**src/rtl/mem_uart_pkg.sv**
```systemverilog
// ============================================================================
// Module : mem_uart_pkg
// Brief  : Shared types and constants for the BRAM <-> UART block movers.
// Rev    : 1.0 - initial release
// ============================================================================
`default_nettype none

package mem_uart_pkg;

    typedef enum logic [2:0] {
        S_IDLE      = 3'd0,
        S_READ_REQ  = 3'd1,
        S_READ_WAIT = 3'd2,
        S_SEND      = 3'd3,
        S_WAIT_ACK  = 3'd4,
        S_WAIT_TX   = 3'd5,
        S_DONE      = 3'd6
    } state_t;

    localparam int BYTES_PER_WORD = 4;
    localparam int ADDR_SHIFT     = 2;

endpackage

`default_nettype wire

```
**src/rtl/mem_to_uart_varcount.sv**
```systemverilog
// ============================================================================
// Module : VarCount
// Brief  : Width-parameterised up-counter with synchronous clear.
// Rev    : 1.0 - initial release
// ============================================================================
`default_nettype none

module VarCount #(
    parameter int WIDTH = 8
) (
    input  logic             clk,
    input  logic             rst,
    input  logic             i_clr,
    input  logic             i_inc,
    output logic [WIDTH-1:0] o_count
);

    logic [WIDTH-1:0] r_count;

    // Clear takes priority so a restart never sees a stale increment.
    always_ff @(posedge clk or posedge rst) begin
        if (rst) begin
            r_count <= '0;
        end else if (i_clr) begin
            r_count <= '0;
        end else if (i_inc) begin
            r_count <= r_count + 1'b1;
        end
    end

    assign o_count = r_count;

endmodule

`default_nettype wire

```
**src/rtl/mem_to_uart.sv**
```systemverilog
// ============================================================================
// Module : mem_to_uart
// Brief  : Streams WORD_COUNT BRAM words to a UART TX, LSB byte first.
//          Optional CHECKSUM_EN appends an XOR byte after the data stream.
// Rev    : 1.0 - initial release
// ============================================================================
`default_nettype none

module mem_to_uart
    import mem_uart_pkg::*;
#(
    parameter int WORD_COUNT   = 30,
    parameter int READ_LATENCY = 1
) (
    input  logic        clock,
    input  logic        reset,
    input  logic        START,
    input  logic        TX_BUSY,
    output logic        TX_START,
    output logic [7:0]  TX_DATA,
    output logic [31:0] addrB,
    output logic        enB,
    output logic [3:0]  weB,
    input  logic [31:0] dataFromB,
    output logic        DONE_READING
);

    localparam logic [29:0] c_LAST_IDX  = (WORD_COUNT > 0) ? 30'(WORD_COUNT - 1) : 30'd0;
    localparam logic [1:0]  c_LAT_LAST  = 2'(READ_LATENCY - 1);
    localparam logic [1:0]  c_LAST_BYTE = 2'(BYTES_PER_WORD - 1);

    state_t      r_state;
    logic [1:0]  r_byte_pos;
    logic [31:0] r_word;
    logic        r_tx_start;
    logic [7:0]  r_tx_data;
    logic        r_en;
    logic        r_done;

    logic [29:0] w_word_idx;
    logic [1:0]  w_lat_cnt;
    logic        w_idx_clr;
    logic        w_idx_inc;
    logic        w_lat_clr;
    logic        w_lat_inc;
    logic        w_lat_done;
    logic        w_more_words;
    logic        w_cks_phase;
    logic [4:0]  w_sel;
    logic [7:0]  w_data_byte;
    logic [7:0]  w_tx_byte;

`ifdef CHECKSUM_EN
    logic        r_cks_phase;
    logic [7:0]  r_xor;
    assign w_cks_phase = r_cks_phase;
    assign w_tx_byte   = r_cks_phase ? r_xor : w_data_byte;
`else
    assign w_cks_phase = 1'b0;
    assign w_tx_byte   = w_data_byte;
`endif

    assign w_sel        = {r_byte_pos, 3'b000};
    assign w_data_byte  = r_word[w_sel +: 8];
    assign w_more_words = (WORD_COUNT > 1) && (w_word_idx < c_LAST_IDX);
    assign w_lat_done   = (r_state == S_READ_WAIT) && (w_lat_cnt == c_LAT_LAST);

    assign w_idx_clr = (r_state == S_IDLE) && START;
    assign w_idx_inc = (r_state == S_WAIT_TX) && !TX_BUSY && !w_cks_phase
                       && (r_byte_pos == c_LAST_BYTE) && w_more_words;
    assign w_lat_clr = (r_state == S_READ_REQ);
    assign w_lat_inc = (r_state == S_READ_WAIT);

    VarCount #(.WIDTH(30)) u_word_cnt (
        .clk     (clock),
        .rst     (reset),
        .i_clr   (w_idx_clr),
        .i_inc   (w_idx_inc),
        .o_count (w_word_idx)
    );

    VarCount #(.WIDTH(2)) u_lat_cnt (
        .clk     (clock),
        .rst     (reset),
        .i_clr   (w_lat_clr),
        .i_inc   (w_lat_inc),
        .o_count (w_lat_cnt)
    );

    // enB is raised on the edge that enters READ_REQ so it is high during that state.
    always_ff @(posedge clock or posedge reset) begin
        if (reset) begin
            r_state    <= S_IDLE;
            r_byte_pos <= 2'd0;
            r_word     <= 32'd0;
            r_tx_start <= 1'b0;
            r_tx_data  <= 8'h00;
            r_en       <= 1'b0;
            r_done     <= 1'b0;
`ifdef CHECKSUM_EN
            r_cks_phase <= 1'b0;
            r_xor       <= 8'h00;
`endif
        end else begin
            r_tx_start <= 1'b0;
            r_en       <= 1'b0;
            r_done     <= 1'b0;
            case (r_state)
                S_IDLE: begin
                    if (START) begin
                        r_byte_pos <= 2'd0;
`ifdef CHECKSUM_EN
                        r_xor       <= 8'h00;
                        r_cks_phase <= (WORD_COUNT == 0);
`endif
                        if (WORD_COUNT == 0) begin
`ifdef CHECKSUM_EN
                            r_state <= S_SEND;
`else
                            r_state <= S_DONE;
`endif
                        end else begin
                            r_state <= S_READ_REQ;
                            r_en    <= 1'b1;
                        end
                    end
                end
                S_READ_REQ: begin
                    r_state <= S_READ_WAIT;
                end
                S_READ_WAIT: begin
                    if (w_lat_done) begin
                        r_word  <= dataFromB;
                        r_state <= S_SEND;
                    end
                end
                S_SEND: begin
                    if (!TX_BUSY) begin
                        r_tx_start <= 1'b1;
                        r_tx_data  <= w_tx_byte;
`ifdef CHECKSUM_EN
                        if (!r_cks_phase) begin
                            r_xor <= r_xor ^ w_tx_byte;
                        end
`endif
                        r_state <= S_WAIT_ACK;
                    end
                end
                S_WAIT_ACK: begin
                    r_state <= S_WAIT_TX;
                end
                S_WAIT_TX: begin
                    if (!TX_BUSY) begin
                        r_byte_pos <= r_byte_pos + 2'd1;
                        if (w_cks_phase) begin
                            r_state <= S_DONE;
                        end else if (r_byte_pos != c_LAST_BYTE) begin
                            r_state <= S_SEND;
                        end else if (w_more_words) begin
                            r_state <= S_READ_REQ;
                            r_en    <= 1'b1;
                        end else begin
`ifdef CHECKSUM_EN
                            r_cks_phase <= 1'b1;
                            r_state     <= S_SEND;
`else
                            r_state <= S_DONE;
`endif
                        end
                    end
                end
                S_DONE: begin
                    r_done  <= 1'b1;
                    r_state <= S_IDLE;
                end
                default: begin
                    r_state <= S_IDLE;
                end
            endcase
        end
    end

    assign TX_START     = r_tx_start;
    assign TX_DATA      = r_tx_data;
    assign enB          = r_en;
    assign addrB        = 32'(w_word_idx) << ADDR_SHIFT;
    assign weB          = 4'h0;
    assign DONE_READING = r_done;

endmodule

`default_nettype wire
```
**config.mk**
```make
export PLATFORM = asap7
export DESIGN_NAME = mem_to_uart
export DESIGN_NICKNAME = d
export VERILOG_FILES = /design/src/rtl/mem_uart_pkg.sv /design/src/rtl/mem_to_uart_varcount.sv /design/src/rtl/mem_to_uart.sv
export SDC_FILE = /design/constraint.sdc
export NUM_CORES = 1
export LEC_CHECK = 0
export ABC_AREA = 1
export ABC_CLOCK_PERIOD_IN_PS = 280
export BUFFER_PORTS_ARGS = -buffer_cell BUFx2_ASAP7_75t_R
export CAP_MARGIN = 10
export CORE_UTILIZATION = 45
export CORNER = BC
export DETAILED_ROUTE_END_ITERATION = 8
export PLACE_DENSITY = 0.67
export SYNTH_ARGS = -nofsm -noshare
export SYNTH_HDL_FRONTEND = slang
export SYNTH_HIERARCHICAL = 1
export SYNTH_MINIMUM_KEEP_SIZE = 0
export SYNTH_SLANG_ARGS = --single-unit
```
**constraint.sdc**
```tcl
# times in ps, capacitances in fF
create_clock -name clock -period 280 [get_ports clock]
set_input_delay 14 -clock clock [delete_from_list [all_inputs] [get_ports clock]]
set_output_delay 14 -clock clock [all_outputs]
set_load 2 [all_outputs]
```
# --- Word level (Yosys, flattened, before mapping) ---
# Index checks and enable logic that the tools add are counted.
op_classes:
  shifts: 1
  muxes: 22
  order_cmp: 1
  eq_ne: 12
  bitwise: 1
  n_div: 0
  n_addsub: 3
  multipliers: 0
  n_reduce_logical: 15
ops:
  columns: ["operator", "count"]
  rows:
  - ["30-bit two-way mux", 2]
  - ["32-bit by 6-bit indexed part select with 8-bit output", 1]
  - ["30-bit by 1-bit adder with 30-bit output (second input constant)", 1]
  - ["30-bit by 5-bit < comparator with 1-bit output (second input constant)", 1]
  - ["3-bit two-way mux", 6]
  - ["3-bit case mux with 6 select lines", 1]
  - ["2-bit != test (second input constant)", 5]
  - ["3-bit equality test (second input constant)", 3]
  - ["2-bit two-way mux", 4]
  - ["1-bit two-way mux", 7]
  - ["3-bit by 2-bit equality test with 1-bit output (second input constant)", 2]
  - ["2-bit nonzero test", 3]
  - ["1-bit logical AND", 5]
  - ["2-bit by 1-bit adder with 2-bit output (second input constant)", 2]
  - ["2-bit case mux with 2 select lines", 1]
  - ["2-bit AND reduction", 2]
  - ["4-bit AND reduction", 1]
  - ["3-bit by 1-bit equality test with 1-bit output (second input constant)", 1]
  - ["3-bit logical NOT", 1]
  - ["3-bit AND reduction", 1]
  - ["2-bit equality test (second input constant)", 1]
  - ["2-bit logical NOT", 1]
  - ["1-bit case mux with 2 select lines", 1]
  - ["1-bit logical NOT", 1]
  - ["1-bit inverter", 1]
totals:
  latch_bits: 0
  rom_bits: 0
  n_memories: 0
  input_bits: 36
  wordCells: 64
  regBits: 80
  out_inout_bits: 47
  ramBits: 0

# --- Longest topological paths before layout ---
# Gate-level depths: netlist of run 1.
depth:
  ltp_word: 6
  ltp_mapped: 18

# --- Modules after synthesis ---
# Netlist of run 1, hierarchy kept.
modules_own_cells:
  columns: ["mod", "seq_area_each_um2", "area_each_um2", "cells_per_inst", "n_inst"]
  rows:
  - ["mem_to_uart", 18.196, 38.520, 280, 1]
  - ["VarCount at u_word_cnt", 11.372, 30.633, 245, 1]
  - ["VarCount at u_lat_cnt", 0.758, 1.808, 14, 1]

# --- Worst setup path after synthesis of run 1 ---
# Ideal clock, no wire load.
synth_path:
  kind: "flip-flop to flip-flop"
  from: "register u_word_cnt.r_count[22], in the netlist u_word_cnt/o_count[22]"
  to: "register u_word_cnt.r_count[12], in the netlist u_word_cnt/o_count[12]"
  arrival_time_ps: 285.3
  synth_period_minus_slack_ps: 300.2
  n_path_buf: 0
  path_slack_ps: -20.2
  stages_incl_launch_ff: 19
  t_required_ps: 265.2
  path_cell_list: "DFFASRHQNx1 > INVx1 > NOR2x1 > NAND2x1 > NOR2x1 > NAND2x1 > NOR2x1 > NAND2x1 > OR2x2 > NOR2x1 > INVx1 > NAND2x2 > INVx4 > NOR3x2 > INVx4 > NOR2x2 > NAND2x2 > NAND2x1 > NOR2x1"
synth_between:
  elab_chain_cells: 3
synth_rtl:
  columns: ["item", "line", "source"]
  rows:
  - ["start, declared", "mem_to_uart_varcount.sv:18", "logic [WIDTH-1:0] r_count;"]
  - ["start signal, assigned", "mem_to_uart_varcount.sv:27", "r_count <= r_count + 1'b1;"]
  - ["30-bit by 5-bit < comparator with 1-bit output", "mem_to_uart.sv:65", "assign w_more_words = (WORD_COUNT > 1) && (w_word_idx < c_LAST_IDX);"]
  - ["1-bit logical AND", "mem_to_uart.sv:70", "&& (r_byte_pos == c_LAST_BYTE) && w_more_words;"]
  - ["net w_idx_inc", "mem_to_uart.sv:43", "logic w_idx_inc;"]
  - ["2-bit nonzero test (no source line)", null, null]
# The timed path passes the listed nets, and every way through them passes these cells.
# A chain may end at the register's enable or synchronous reset.

# --- Final worst setup path of run 1 ---
layout_path:
  from: "register u_word_cnt.r_count[14], in the netlist u_word_cnt/o_count[14]"
  to: "register u_word_cnt.r_count[14], in the netlist u_word_cnt/o_count[14]"
# The elaborated chain is that of the path after synthesis.

==> results of run 1 <==
[kinds of logic (layout without fill, tap and decap cells)]
logic type	count (synthesis)	count (layout)	synth area share [%]
other cells	4	86	0.247
flops	80	80	42.7
buf+inv	107	331	8.59
compound gates	120	120	17.5
simple gates	228	228	30.9
[power breakdown]
part           switching [mW]  internal, mW  total, mW
logic                   0.480         0.446      0.926
registers              0.0852         0.550      0.635
clock network           0.176         0.111      0.287
[metrics by stage]
step	instance area, um2	TNS, ps	power, mW	instances
after floorplan	74.6	-68.9	1.37	621
after global placement	85.8	0	1.48	827
after detailed placement	85.8	-11.4	1.49	827
after CTS	94.2	0	1.84	927
after global routing	95.2	-74.9	1.91	937
final	95.2	-0.212	1.85	937
[registers in the layout, indices dropped and copies added, names as in the netlist]
signal,count
r_word,32
DONE_READING,1
u_lat_cnt/o_count,2
u_word_cnt/o_count,30
TX_START,1
TX_DATA,8
r_byte_pos,2
r_state,3
enB,1
[worst paths after layout]
| path | startpoint | end | slack (ps) |
|---|---|---|---|
| max in group asynchronous | reset | r_state[0] | 180 |
| max | u_word_cnt/o_count[14] | u_word_cnt/o_count[14] | -0.2 |
| max reg2reg | u_word_cnt/o_count[14] | u_word_cnt/o_count[14] | -0.2 |
| min reg2reg | TX_DATA[7] | TX_DATA[7] | 38 |
| min | START | r_state[1] | 2 |
| min in group asynchronous | reset | u_lat_cnt/o_count[1] | 11 |
[per-layer routing]
| metal | GRT usage (%) | up-vias | wire length [um] |
|---|---|---|---|
| M3 | 19.8 | 337 | 813 |
| M6 | 0 | 0 | 0 |
| M7 | 0 | - | 0 |
| M5 | 3.13 | 0 | 57 |
| M2 | 21.3 | 3139 | 598 |
| M1 | - | 2215 | - |
| M4 | 2.38 | 66 | 150 |
[worst max-delay path: stages, from the launching register on]
cell and delay (ps):
DFFASRHQNx1 46, INVx1 13, NOR2x1 11, NAND2x1 13, NOR2x1 12, NAND2x1 10, NOR2x1 12, NAND2x1 11
OR2x2 18, NOR2x1 11, INVx2 9, NAND2x2 12, INVx4 14, NOR3x2 22, NAND2x2 19, AND2x2 18
OA21x2 15
[final cells by class]
type | instances | area, um2
clock buffers | 10 | 1.09
clock inverters | 6 | 1.04
fillers | 861 | 60.4
inverters | 90 | 4.30
multi-input cells | 348 | 34.5
flip-flops and latches | 80 | 30.3
well taps | 92 | 2.68
tie cells | 86 | 3.76
repair buffers | 225 | 17.5
[cells in the final DEF (no fill, tap or decap), types with 10 or more instances in the layout]
master	instances
BUFx2	159
NOR2x1	82
DFFASRHQNx1	80
INVx1	75
NAND2x1	62
OAI21x1	20
AO21x2	10
OA21x2	27
AND2x2	14
AND3x1	29
AO21x1	43
BUFx3	64
TIEHIx1	80
[repair_timing]
item,CTS,global route
pin swaps,2,5
hold buffers,77,6
hold endpoints to repair,37,6
resized for setup,0,6
endpoints found under the setup margin,11,23
setup buffers,7,4
==> results by group, run 1 <==
Final layout
  • Final core area utilization: roughly three fifths
  • Share of layout cells above drive strength 1: between 30 and 40%
  • Antenna cell count: 0
  • Area delta synth->final: 34.1%
  • Total number of nets in the final design: approximately 880

Run status
  • Failing checks: setup timing
  • Status: complete, but fails checks

Timing
  • Smallest hold slack: between 1.5 and 2 ps
  • Crit share post-route: 100%
  • Rel. slew slack: between 30% and 40%
  • Least setup slack across all paths after layout: -0.212 ps
  • Clock skew after layout: ~3.5 ps
  • Final number of hold-violating endpoints: 0
  • Achievable Freq: ~3600 MHz
  • Slew at the pin closest to its max-slew limit: around 210 ps
  • Max Slew Vio Count: 0
  • Setup-failing EPs final: 1
  • Final critical delay including setup and external delays: roughly 280 ps
  • Setup repair after global routing missed its margin: true

Placed design
  • Placer congestion estimate: between 0.5 and 0.6
  • Number of port buffers: 76
  • HPWL after detailed placement: between 1000 and 1500 um
  • Post-place setup slack: -4.14 ps

Hold path
  • Cell depth of the worst hold path: 5
  • Worst hold path type: input port to flop

Run
  • Max capacitance violation total: 0

Logic synthesis
  • Primary flip-flop cell chosen by synthesis mapping: DFFASRHQNx1
  • Dominant cell by count in the synthesized netlist: NOR2x1
  • Largest area contributor in the netlist: DFFASRHQNx1
  • Number of distinct standard cells referenced by the synthesized netlist: 35
  • Async set-or-reset flop fraction in the synthesized netlist: 100%
  • Part of the Yosys area used for sequential elements: ~43%
  • Share of the synthesized area in the top cell type: a little over two fifths
  • Post-synthesis instance area: 71.0 um2
  • Leading cell types by total area after synthesis: DFFASRHQNx1, NOR2x1, NAND2x1
  • Gate count of the mapped netlist: between 500 and 600
  • Average instance area after synthesis: approximately 0.13 um2
  • Ranking of synthesized cells by instance count: NOR2x1, INVx1, DFFASRHQNx1, NAND2x1, AO21x1
  • Warnings from Yosys: 34
  • Synthesized flop and latch total: 80

GRT
  • Tot GR Track Use: 9.59%
  • Remaining global-route overflow: 0
  • First-pass GRT wire length: around 2600 um
  • Number of global-route vias before repair: around 5.5k
  • Maximum number of pins on one net before global-route repair: 35

Drt
  • First-iteration detailed-routing DRC count: 91
  • Drt pass-1 iters: 3
  • Number of remaining DRC errors: 0
  • Vias: approximately 5.8k
  • Post-DR wirelength/cell: about 1.7 um
  • Via density per instance: between 6 and 7
  • Routed Antenna Nets: 0
  • Wire length reported by the detailed router: roughly 1600 um

Setup path
  • Crit. End Element: flop
  • Critical Path AT: between 300 and 400 ps
  • Critical Path Start Type: flop
  • Max Fanout on Critical Path: 6
  • Type of the setup path with the least slack: flop to flop
  • Required time at the worst-slack endpoint: 318 ps
  • Worst Reg2Reg Path Length in Cells: 16

Clocking
  • Number of H-tree levels: 3
  • Post-CTS clock slew at the launch and capture registers of the worst setup and hold paths: 20 ps
  • Number of sinks handled by clock tree synthesis: 80
  • Number of CTS-inserted buffers: 9
  • Root buffer selected by CTS: BUFx4
  • Clock latency at the later pin of the worst-skew pair: approximately 49 ps
  • Clock tree from TritonCTS: built
  • CTS max path bufs: 2

Floorplanning
  • Placement row count: 46
  • X dimension of the die: ~15 um
  • Starting Density: between 40% and 50%
  • Number of ports placed on the die boundary: 83
  • Area inside the core boundary: between 150 and 200 um2
  • Full die area: about 210 um2
  • Die height: around 15 um

Power and ir drop
  • Static Leak: 51.9 nW
  • PD cells: just under 20,000 mW/mm2
  • Highest ir drop seen on vdd: ~5300 uV
Note: power is estimated with default switching activity, not from simulation.
==> run 2: changes to the inputs <==
--- a/config.mk
+++ b/config.mk
@@ -5,14 +5,12 @@
 export SDC_FILE = /design/constraint.sdc
 export NUM_CORES = 1
 export LEC_CHECK = 0
-export ABC_AREA = 1
 export ABC_CLOCK_PERIOD_IN_PS = 280
 export BUFFER_PORTS_ARGS = -buffer_cell BUFx2_ASAP7_75t_R
-export CAP_MARGIN = 10
 export CORE_UTILIZATION = 45
 export CORNER = BC
 export DETAILED_ROUTE_END_ITERATION = 8
-export PLACE_DENSITY = 0.67
+export PLACE_DENSITY = 0.68
 export SYNTH_ARGS = -nofsm -noshare
 export SYNTH_HDL_FRONTEND = slang
 export SYNTH_HIERARCHICAL = 1
==> results by group, run 2 <==
Run status
  • Status: complete, but fails checks
  • Failing checks: setup timing

Drt
  • Post-DR wirelength/cell: 1.63 um (-5.5%)
  • Number of remaining DRC errors: 0 (unchanged)
  • Vias: 5,056 (-12%)
  • Routed Antenna Nets: 0 (unchanged)
  • Wire length reported by the detailed router: 1380 um (-15%)
  • First-iteration detailed-routing DRC count: 104 (+14%)
  • Via density per instance: 5.98 (-2.6%)
  • Drt pass-1 iters: 4 (+1)

Logic synthesis
  • Post-synthesis instance area: 62.8 um2 (-11%)
  • Dominant cell by count in the synthesized netlist: DFFASRHQNx1
  • Largest area contributor in the netlist: DFFASRHQNx1
  • Number of distinct standard cells referenced by the synthesized netlist: 36 (+2.9%)
  • Synthesized flop and latch total: 80 (unchanged)
  • Leading cell types by total area after synthesis: DFFASRHQNx1, NAND2x1, OA21x2
  • Part of the Yosys area used for sequential elements: 48.3% (+5.5 points)
  • Async set-or-reset flop fraction in the synthesized netlist: 100% (unchanged)
  • Warnings from Yosys: 34 (unchanged)
  • Ranking of synthesized cells by instance count: DFFASRHQNx1, INVx1, NAND2x1, OA21x2, BUFx2
  • Gate count of the mapped netlist: 442 (-18%)
  • Primary flip-flop cell chosen by synthesis mapping: DFFASRHQNx1
  • Share of the synthesized area in the top cell type: 48.3% (+5.5 points)
  • Average instance area after synthesis: 0.142 um2 (+7.9%)

Setup path
  • Crit. End Element: flop
  • Type of the setup path with the least slack: flop to flop
  • Ordered list of cells on the worst path: INVx2 -> OR4x1 -> OR5x1 -> AOI211x1 -> AND5x2 -> NOR2x2 -> OR5x1 -> OR4x1 -> OAI21x1 -> OA211x2
  • Critical Path AT: 332 ps (+14 ps)
  • Critical Path Start Type: flop
  • Max Fanout on Critical Path: 4 (-2)
  • Delay-heaviest family, CP: simple AND/OR/NAND/NOR gates
  • Delay contributed by the slowest stage of the critical path: 47 ps (about the same)
  • Worst path buffer plus inverter count: 1 (-2)
  • Required time at the worst-slack endpoint: 314 ps (-3 ps)
  • Crit path max-delay cell type: DFFASRHQNx1

Power and ir drop
  • Proportion of total power due to net switching: 35.4% (-4.7 points)
  • PD cells: 21,600 mW/mm2 (+11%)
  • Reported net switching power: 676 uW (-8.9%)
  • Fraction of power consumed by the clock network: 17.7% (+2.2 points)
  • Pint: 1.23 mW (+11%)
  • Share of total power in sequential cells: 34.2% (-0.2 points)
  • Combinational share of power: 48.1% (-2.0 points)
  • Highest ir drop seen on vdd: 9700 uV (+84%)
  • Static Leak: 51.1 nW (-1.6%)

Timing
  • Clock skew after layout: 3.25 ps (-0.293 ps)
  • Setup repair after global routing missed its margin: true
  • Post-route setup TNS: -235 ps (-235 ps)
  • Max Slew Vio Count: 0 (unchanged)
  • Rel. slew slack: 39.3% (+4.5 points)
  • Achievable Freq: 3360 MHz (-5.7%)
  • Slew at the pin closest to its max-slew limit: 194 ps (-14.6 ps)
  • Final critical delay including setup and external delays: 297 ps (+17.1 ps)
  • Setup-failing EPs final: 24 (+23)
  • Final number of hold-violating endpoints: 0 (unchanged)
  • Least setup slack across all paths after layout: -17.3 ps (-17.1 ps)
  • Crit share post-route: 106% (+6.1 points)

Clocking
  • Root buffer selected by CTS: BUFx4
  • Number of H-tree levels: 3 (unchanged)
  • Post-CTS clock slew at the launch and capture registers of the worst setup and hold paths: 20 ps (about the same)
  • Clock tree from TritonCTS: built
  • CTS max path bufs: 2 (unchanged)
  • Clock latency at the later pin of the worst-skew pair: 48 ps (about the same)
  • Number of sinks handled by clock tree synthesis: 80 (unchanged)
  • Number of CTS-inserted buffers: 9 (unchanged)

Final layout
  • # fillers: 708 (-18%)
  • Highest-count cells in the layout ignoring fill and taps: BUFx2, DFFASRHQNx1, TIEHIx1
  • Largest register by flop count: r_word
  • Area delta synth->final: 40.6%
  • Number of flip-flops under the largest register name: 32 (unchanged)
  • Area of the multi-input gates: 27.2 um2 (-21%)
  • Antenna cell count: 0 (unchanged)
  • Most common cell after layout, fill and taps aside: BUFx2
  • Sequential cell area: 30.3 um2 (unchanged)
  • Number of non-filler instances in the completed layout: 845 (-9.8%)
  • Share of layout cells above drive strength 1: 50.5% (+11 points)
  • Total number of nets in the final design: 790 (-9.8%)
  • Design area: 88.3 um2 (-7.2%)

Placed design
  • Number of port buffers: 76 (unchanged)
  • Placer congestion estimate: 0.558 (-6.9%)
  • Cells after DPL: 725 (-12%)
  • Post-place setup slack: -35.0 ps (-30.9 ps)
  • Area after DPL: 78.4 um2 (-8.7%)
  • HPWL after detailed placement: 972 um (-20%)

Floorplanning
  • X dimension of the die: 13.8 um (-5.1%)
  • Number of ports placed on the die boundary: 83 (unchanged)
  • Starting Density: 46.0% (+0.35 points)
  • Placement row count: 43 (-6.5%)
  • Die height: 13.8 um (-5.1%)
  • Full die area: 191 um2 (-9.9%)
  • Area inside the core boundary: 137 um2 (-12%)

GRT
  • Remaining global-route overflow: 0 (unchanged)
  • Tot GR Track Use: 8.98% (-0.61 points)
  • First-pass GRT wire length: 2220 um (-15%)
  • Number of global-route vias before repair: 4,752 (-14%)
  • Maximum number of pins on one net before global-route repair: 65 (+86%)

Run
  • Max capacitance violation total: 0 (unchanged)

Hold path
  • Worst hold path type: input port to flop
run 2: changes by cell type after synthesis, sizes merged, moves of 7 or more:
| cell | before | now |
|---|---|---|
| BUF | 17 | 28 |
| AO21 | 53 | 6 |
| INV | 90 | 72 |
| NAND2 | 71 | 53 |
| XNOR2 | 0 | 15 |
| OA21 | 27 | 44 |
| OA211 | 3 | 20 |
| OAI21 | 20 | 13 |
| OR3 | 4 | 21 |
| AOI22 | 8 | 1 |
| AND3 | 31 | 18 |
| OR4 | 3 | 18 |
| NOR2 | 86 | 6 |
run 2: area by class of cell:
type | instances | share of cell area (%)
flip-flops and latches | 80 | 34.3
multi-input cells | 259 | 30.8
repair buffers | 246 | 21.7
tie cells | 86 | 4.26
inverters | 72 | 3.71
well taps | 86 | 2.84
clock buffers | 14 | 2.18
clock inverters | 2 | 0.215
run 2: tightest hold or removal path, stage by stage:
cell and delay (ps):
BUFx2 11, BUFx2 13, BUFx2 13, OA21x2 16
run 2: power by group through the flow:
stage | Clock [mW] | Sequential, mW | Combinational (mW)
floorplan | 0 | 0.652 | 0.730
global placement | 0 | 0.662 | 0.837
detailed placement | 0 | 0.663 | 0.845
CTS | 0.341 | 0.653 | 0.911
global route | 0.354 | 0.660 | 0.963
finish | 0.337 | 0.652 | 0.918
run 2: layer usage:
metal	vias to the layer above	wire length (um)	part of all wire, %	GRT usage [%]
M4	56	124	9.0	2.95
M1	1975	-	-	-
M5	0	53	3.8	3.03
M6	0	0	0	0
M7	-	0	0	0
M2	2741	487	35	18.8
M3	284	715	52	19.0
run 2: cells by family (layout without fill, tap and decap cells):
logic type      count (synthesis)  count (layout)  synth area share, %
compound gates                 91              91                 15.9
xor+xnor                       16              16                 4.22
other cells                     4              86                0.279
buf+inv                       100             334                 8.64
simple gates                  151             152                 22.7
flops                          80              80                 48.3
run 2: worst paths after layout:
| kind | from | endpoint | slack [ps] | cells past startpoint |
|---|---|---|---|---|
| min in group asynchronous | reset | u_lat_cnt/o_count[1] | 14 | 6 |
| min | dataFromB[27] | r_word[27] | 3 | 4 |
| max in group asynchronous | reset | u_word_cnt/o_count[15] | 196 | 5 |
| max reg2reg | u_word_cnt/o_count[26] | u_word_cnt/o_count[12] | -17 | 10 |
| min reg2reg | r_word[27] | r_word[27] | 48 | 2 |
| max | u_word_cnt/o_count[26] | u_word_cnt/o_count[12] | -17 | 10 |
run 2: metrics by stage:
step	hold WS, ps	utilization, %	power, mW
2_1_floorplan	0.889	-	1.38
3_3_place_gp	16.0	57.3	1.50
3_5_place_dp	15.8	57.3	1.51
4_1_cts	0.0231	63.5	1.90
5_1_grt	-0.278	64.6	1.98
6_report	3.11	64.6	1.91
run 2: repair_timing:
item	in CTS	in global routing
endpoints found under the hold margin	37	17
pin swaps	18	15
endpoints found under the setup margin	27	27
resized for setup	3	0
hold buffers	79	17
setup buffers	5	3
gates cloned	1	0
